==> src/rtl/axis_arb_pkg.sv <==
`default_nettype none
// ---------------------------------------------------------------------------
// axis_arb_pkg : shared types and round-robin helper for axis_pkt_arbiter
// Rev 1.0
// ---------------------------------------------------------------------------
package axis_arb_pkg;

  typedef enum logic [2:0] {
    IDLE  = 3'd0,
    PASS  = 3'd1,
    GAP   = 3'd2,
    FLUSH = 3'd3,
    DRAIN = 3'd4
  } arb_state_t;

  localparam int ARB_TUSER_W = 12;

  typedef struct packed {
    logic       valid;
    logic [3:0] idx;
  } rr_pick_t;

  // Walks the candidates from farthest to nearest so the nearest requester
  // after ptr overwrites the others; n is the live source count (<= 16).
  function automatic rr_pick_t rr_next(input logic [3:0] ptr, input logic [15:0] req, input int n);
    rr_pick_t pick;
    int       cand;
    pick = '0;
    for (int k = 16; k >= 1; k--) begin
      cand = (int'(ptr) + k) % n;
      if ((k <= n) && req[cand]) begin
        pick.valid = 1'b1;
        pick.idx   = 4'(cand);
      end
    end
    return pick;
  endfunction

endpackage
`default_nettype wire

==> src/rtl/rr_select.sv <==
`default_nettype none
// ---------------------------------------------------------------------------
// rr_select : combinational round-robin picker, first request after ptr wins
// Rev 1.0
// ---------------------------------------------------------------------------
module rr_select
  import axis_arb_pkg::*;
#(
  parameter int NUM_SRC = 4,
  localparam int IDX_W  = $clog2(NUM_SRC)
) (
  input  logic [IDX_W-1:0]   ptr,
  input  logic [NUM_SRC-1:0] req,
  output logic [IDX_W-1:0]   sel_idx,
  output logic               sel_valid
);

  logic [3:0]  ptr_ext;
  logic [15:0] req_ext;
  rr_pick_t    pick;
  logic        unused_idx_bits;

  assign ptr_ext   = 4'(ptr);
  assign req_ext   = 16'(req);
  assign pick      = rr_next(ptr_ext, req_ext, NUM_SRC);
  assign sel_idx   = pick.idx[IDX_W-1:0];
  assign sel_valid = pick.valid;

  assign unused_idx_bits = ^pick.idx;

endmodule
`default_nettype wire

==> src/rtl/axis_pkt_arbiter.sv <==
`default_nettype none
// ---------------------------------------------------------------------------
// axis_pkt_arbiter : packet-granular round-robin AXI-Stream arbiter with gap.
// Optional stall watchdog: define AXIS_ARB_TIMEOUT_EN.   Rev 1.0
// ---------------------------------------------------------------------------
module axis_pkt_arbiter
  import axis_arb_pkg::*;
#(
  parameter int NUM_SRC        = 4,
  parameter int DATA_WIDTH     = 8,
  parameter int USER_WIDTH     = ARB_TUSER_W,
  parameter int IDLE_GAP       = 2,
  parameter int TIMEOUT_CYCLES = 1024,
  localparam int IDX_W         = $clog2(NUM_SRC)
) (
  input  logic                          clk,
  input  logic                          reset,
  input  logic [NUM_SRC*DATA_WIDTH-1:0] s_axis_data,
  input  logic [NUM_SRC-1:0]            s_axis_valid,
  input  logic [NUM_SRC-1:0]            s_axis_last,
  input  logic [NUM_SRC*USER_WIDTH-1:0] s_axis_tuser,
  output logic [NUM_SRC-1:0]            s_axis_ready,
  output logic [DATA_WIDTH-1:0]         m_axis_data,
  output logic                          m_axis_valid,
  output logic                          m_axis_last,
  output logic [USER_WIDTH-1:0]         m_axis_tuser,
  input  logic                          m_axis_ready,
  output logic [IDX_W-1:0]              grant_id,
  output logic                          busy,
  output logic                          timeout_err
);

  localparam logic [2:0] ST_IDLE  = IDLE;
  localparam logic [2:0] ST_PASS  = PASS;
  localparam logic [2:0] ST_GAP   = GAP;
  localparam logic [2:0] ST_AFTER = (IDLE_GAP == 0) ? ST_IDLE : ST_GAP;
  localparam logic [7:0] GAP_LAST = 8'(IDLE_GAP - 1);
`ifdef AXIS_ARB_TIMEOUT_EN
  localparam logic [2:0] ST_FLUSH = FLUSH;
  localparam logic [2:0] ST_DRAIN = DRAIN;
`endif

  logic [2:0]            state;
  logic [IDX_W-1:0]      ptr;
  logic [IDX_W-1:0]      grant;
  logic [7:0]            gap_cnt;
  logic [IDX_W-1:0]      sel_idx;
  logic                  sel_valid;
  logic                  g_valid;
  logic                  g_last;
  logic [DATA_WIDTH-1:0] g_data;
  logic [USER_WIDTH-1:0] g_user;
  logic                  pkt_done;

  rr_select #(
    .NUM_SRC (NUM_SRC)
  ) u_rr_select (
    .ptr       (ptr),
    .req       (s_axis_valid),
    .sel_idx   (sel_idx),
    .sel_valid (sel_valid)
  );

  assign g_valid  = s_axis_valid[grant];
  assign g_last   = s_axis_last[grant];
  assign g_data   = s_axis_data[int'(grant)*DATA_WIDTH +: DATA_WIDTH];
  assign g_user   = s_axis_tuser[int'(grant)*USER_WIDTH +: USER_WIDTH];
  assign pkt_done = (state == ST_PASS) && g_valid && g_last && m_axis_ready;

`ifdef AXIS_ARB_TIMEOUT_EN
  localparam int TO_W = $clog2(TIMEOUT_CYCLES + 1);

  logic [TO_W-1:0] stall_cnt;
  logic            abort;
  logic            timeout_pulse;

  // Any valid beat from the granted source, including a late tlast, clears the watchdog.
  assign abort = (state == ST_PASS) && !g_valid && (stall_cnt == TO_W'(TIMEOUT_CYCLES));

  always_ff @(posedge clk or posedge reset) begin
    if (reset) begin
      stall_cnt     <= '0;
      timeout_pulse <= 1'b0;
    end else begin
      timeout_pulse <= abort;
      if ((state == ST_PASS) && !g_valid && !abort)
        stall_cnt <= stall_cnt + 1'b1;
      else
        stall_cnt <= '0;
    end
  end

  assign timeout_err = timeout_pulse;
`else
  logic unused_timeout_cfg;
  assign unused_timeout_cfg = (TIMEOUT_CYCLES != 0);
  assign timeout_err        = 1'b0;
`endif

  always_ff @(posedge clk or posedge reset) begin
    if (reset) begin
      state   <= ST_IDLE;
      ptr     <= IDX_W'(NUM_SRC - 1);
      grant   <= '0;
      gap_cnt <= '0;
    end else begin
      case (state)
        ST_IDLE: begin
          if (sel_valid) begin
            ptr   <= sel_idx;
            grant <= sel_idx;
            state <= ST_PASS;
          end
        end
        ST_PASS: begin
          if (pkt_done) begin
            state   <= ST_AFTER;
            gap_cnt <= '0;
          end
`ifdef AXIS_ARB_TIMEOUT_EN
          else if (abort) begin
            state <= ST_FLUSH;
          end
`endif
        end
        ST_GAP: begin
          if (gap_cnt == GAP_LAST)
            state <= ST_IDLE;
          else
            gap_cnt <= gap_cnt + 8'd1;
        end
`ifdef AXIS_ARB_TIMEOUT_EN
        ST_FLUSH: begin
          if (m_axis_ready)
            state <= ST_DRAIN;
        end
        ST_DRAIN: begin
          if (g_valid && g_last) begin
            state   <= ST_AFTER;
            gap_cnt <= '0;
          end
        end
`endif
        default: state <= ST_IDLE;
      endcase
    end
  end

  always_comb begin
    s_axis_ready = '0;
    m_axis_valid = 1'b0;
    m_axis_last  = 1'b0;
    m_axis_data  = '0;
    m_axis_tuser = '0;
    case (state)
      ST_PASS: begin
        m_axis_valid        = g_valid;
        m_axis_last         = g_last;
        m_axis_data         = g_data;
        m_axis_tuser        = g_user;
        s_axis_ready[grant] = m_axis_ready;
      end
`ifdef AXIS_ARB_TIMEOUT_EN
      ST_FLUSH: begin
        m_axis_valid = 1'b1;
        m_axis_last  = 1'b1;
        m_axis_tuser = g_user;
      end
      ST_DRAIN: begin
        s_axis_ready[grant] = 1'b1;
      end
`endif
      default: ;
    endcase
  end

  assign busy     = (state != ST_IDLE);
  assign grant_id = grant;

endmodule
`default_nettype wire

==> config.mk <==
export PLATFORM = ihp-sg13g2
export DESIGN_NAME = axis_pkt_arbiter
export DESIGN_NICKNAME = d
export VERILOG_FILES = /design/src/rtl/axis_arb_pkg.sv /design/src/rtl/rr_select.sv /design/src/rtl/axis_pkt_arbiter.sv
export SDC_FILE = /design/constraint.sdc
export NUM_CORES = 1
export LEC_CHECK = 0
export ABC_AREA = 0
export BUFFER_PORTS_ARGS = -buffer_cell sg13g2_buf_4
export CAP_MARGIN = 10
export CORE_ASPECT_RATIO = 0.6
export CORE_MARGIN = 25
export CORE_UTILIZATION = 35
export CTS_BUF_LIST = sg13g2_buf_8
export CTS_CLUSTER_DIAMETER = 200
export DETAILED_ROUTE_END_ITERATION = 12
export GPL_ROUTABILITY_DRIVEN = 0
export GPL_TIMING_DRIVEN = 0
export PLACE_DENSITY_LB_ADDON = 0.1
export SYNTH_ARGS = -nofsm -noshare
export SYNTH_HDL_FRONTEND = slang
export SYNTH_SLANG_ARGS = --single-unit
==> constraint.sdc <==
create_clock -name clk -period 1.3 [get_ports clk]
set_input_delay 0.195 -clock clk [delete_from_list [all_inputs] [get_ports clk]]
set_output_delay 0.195 -clock clk [all_outputs]
set_load 0.1 [all_outputs]
==> reports/metrics.yaml <==
logic_synthesis:
  synth.area.top_cells: "mux4_1 (32%), dfrbpq_1 (26%), and2_1 (8.9%), o21ai_1 (4.8%), nand3_1 (2.7%)"
  yosys_warnings: 1
  yosysTopAreaCell: "mux4_1"
  ys_seq_area_share_pct: 25.9
  synth_area_per_cell_um2: 17.3
  synthCells: 153
  syn_nets: 244
  yosys_register_bits: 14
  yosysTopAreaCellShare_pct: 31.6
  syn-cell-area_mm2: 0.00265
  ys_types: 28
pwr:
  internal-power_mw: 3.18
  seq_power_share_pct: 14.5
  clkPwrFrac_pct: 4.4
  leakagePower_nw: 199
  p_per_area_mw_per_mm2: 1260
  ir_drop_mv: 19.7
  p_sw_share_pct: 48.2
  p_switching_mw: 2.96
  combPwrFrac_pct: 81.1
setup_path:
  path_class: "flip-flop to output port"
  r2r-end: "gap_cnt[1]"
  slowest_delay_ns: 0.22
  crit_path_start_kind: "flip-flop"
  end_kind: "output port"
  required_ns: 1.11
  r2r_cells: 7
  worstReg2RegStart: "grant_id[1]"
  arrival_ns: 1.06
  regToRegSetupSlack_ns: 0.18
  path_max_fanout: 8
  critPathSlowestCell: "mux4_1"
  crit_chain: "buf_16, buf_4, buf_16, mux4_1, and2_2, buf_8"
  timing.critical_path.mode_cell: "buf_16"
clock_tree:
  clkSlewWorstSetupHoldPaths_ns: 0.03
  clockRootBuffer: "buf_8"
  cts_tree: "built"
  cts.sinks: 14
  h-tree-depth: 1
  ctsHoldBuffers: 0
  clk_path_buf_depth: 2
  numCtsBuffers: 3
  clk_latency_ns: 0.13
job:
  maxCapViolations: 0
routing:
  antenna_left: 0
  drt_iter0_markers: 63
  wl_metal2_um: 4900
  drc: 0
  dr_wl_metal3_um: 4470
  highest_layer: "Metal5"
  vias: 1609
  dr.pass1.iters: 4
  wire_per_inst_um: 32.8
  wl_um: 9460
  dr_wl_metal4_um: 75
  vias_per_cell: 5.59
die:
  coreArea_mm2: 0.00719
  die_x_um: 162
  rows: 17
  dieArea_mm2: 0.0191
  ioPinCount: 121
  die_y_um: 117
  start_util_pct: 36.9
  taps: 0
timing:
  worst_pin_slew_ns: 0.232
  rsz0062_at_grt: "false"
  skew_ns: 0.00265
  fin_crit_sh_pct: 96.4
  final_max_slew_viol_count: 0
  max_freq_mhz: 798
  holdWs_ns: 0.322
  setup_viol: 0
  max-slew-margin-rel_pct: 90.7
  hold_violations: 0
  drv_fanout: 0
  min_period_ns: 1.25
layout:
  mostFrequentLayoutCell: "buf_4"
  antenna_cells: 0
  nets: 380
  fin_util_pct: 67.9
  syn_to_final_growth_pct: 84.1
  drive_above_1_share_pct: 53.1
  finalInstanceArea_mm2: 0.00488
  final_cell_mix: "buf_4 (104), buf_8 (26), mux4_1 (22), and2_1 (16), o21ai_1 (14)"
min_path:
  hold_depth: 3
  hold_start: "m_axis_ready"
  hold_class: "primary input to flip-flop"
  holdPathEnd: "state[0]"
grt:
  grt_overflow: 0
  grt.total_usage_pct: 6.48
  antenna_found_initial: 0
  grt_max_degree: 9
  grt_pass1_vias: 1783
  grt_pass1_wl_um: 13700
placed_design:
  io_buffer_count: 118
  post-dp-hpwl_um: 8490
  placed_area_mm2: 0.00451
status:
  outcome: "complete, no violations"
## state kept, by name, indices dropped and copies added, names as in the netlist
signal and count:
gap_cnt 8, grant_id 2, ptr 2, state 2
## worst max path at each step
| stage | startpoint | to | slack (ns) | depth (start not counted) |
|---|---|---|---|---|
| after global routing | grant_id[0] | m_axis_tuser[4] | 0.008 | 6 |
| after detailed placement | grant_id[0] | m_axis_tuser[4] | -0.18 | 6 |
| final | grant_id[0] | m_axis_tuser[4] | 0.05 | 6 |
| after global placement | grant_id[0] | gap_cnt[2] | -0.04 | 6 |
| after CTS | grant_id[0] | m_axis_tuser[2] | 0.002 | 6 |
| after floorplan | grant_id[0] | s_axis_ready[1] | -0.02 | 4 |
## per-stage QoR
step / worst slack [ns] / setup TNS, ns / cells / total power, mW
4_1_cts: 0.00205 / 0 / 288 / 5.85
6_report: 0.0468 / 0 / 288 / 6.15
2_1_floorplan: -0.0214 / -0.0214 / 153 / 4.25
3_3_place_gp: -0.0381 / -0.0984 / 271 / 5.30
5_1_grt: 0.00837 / 0 / 288 / 6.36
3_5_place_dp: -0.180 / -2.14 / 281 / 5.37
## worst max-delay path, delay by kind of cell (launching register included)
family / cells / cell delay, ns
AND/OR/NAND/NOR: 1 / 0.10
buffers and inverters: 4 / 0.39
multiplexers: 1 / 0.22
flip-flops: 1 / 0.21
## metal layers
metal	vias up	track usage [%]
Metal3	13	11.1
Metal1	873	-
Metal4	2	0
Metal5	-	0
Metal2	721	15.2
## cells by family after synthesis
family	share of synthesized area [%]
buffers and inverters	6.30
muxes	32.3
other	0.274
DFF	25.9
xor gates and xnor gates	1.10
and+or+nand+nor	25.5
AOI/OAI and AO/OA	8.62
## synth_stat cells
cell type  number
o21ai_1        14
a21oi_1         4
nor2b_1         2
and2_1         26
inv_1           4
nand3b_1        4
buf_1           8
a21o_1          4
xnor2_1         1
nand2_1         4
mux2_1          1
nor4_1          2
buf_16          1
and4_1          1
or2_1           2
mux4_1         22
tielo           1
dfrbpq_1       14
xor2_1          1
and3_1          1
nand4_1         2
nor3_1          6
nand3_1         8
a221oi_1        1
nor2_1         10
buf_2           2
nand2b_1        6
buf_8           1
## cell type report
| class | count | area [um2] |
|---|---|---|
| clock buffers | 3 | 70.8 |
| tie cells | 1 | 7.26 |
| inverters | 4 | 21.8 |
| repair buffers | 131 | 2070 |
| multi-input cells | 122 | 1830 |
| plain buffers | 12 | 180 |
| flip-flops and latches | 14 | 689 |
| clock inverters | 1 | 5.44 |
| fillers | 352 | 2310 |
## what timing repair did
item | CTS | global route
gates resized for setup | 18 | 19
setup buffers | 3 | 0
endpoints found under the setup margin | 25 | 19
pin swaps | 2 | 1
## power by group through the flow
| stage | Sequential (mW) | Clock, mW | Combinational (mW) |
|---|---|---|---|
| 2_1_floorplan | 0.971 | 0 | 3.28 |
| 3_3_place_gp | 0.891 | 0 | 4.40 |
| 3_5_place_dp | 0.893 | 0 | 4.47 |
| 4_1_cts | 0.888 | 0.279 | 4.68 |
| 5_1_grt | 0.904 | 0.296 | 5.16 |
| 6_report | 0.888 | 0.273 | 4.98 |
No activity file was read; power rests on OpenSTA's default activity.
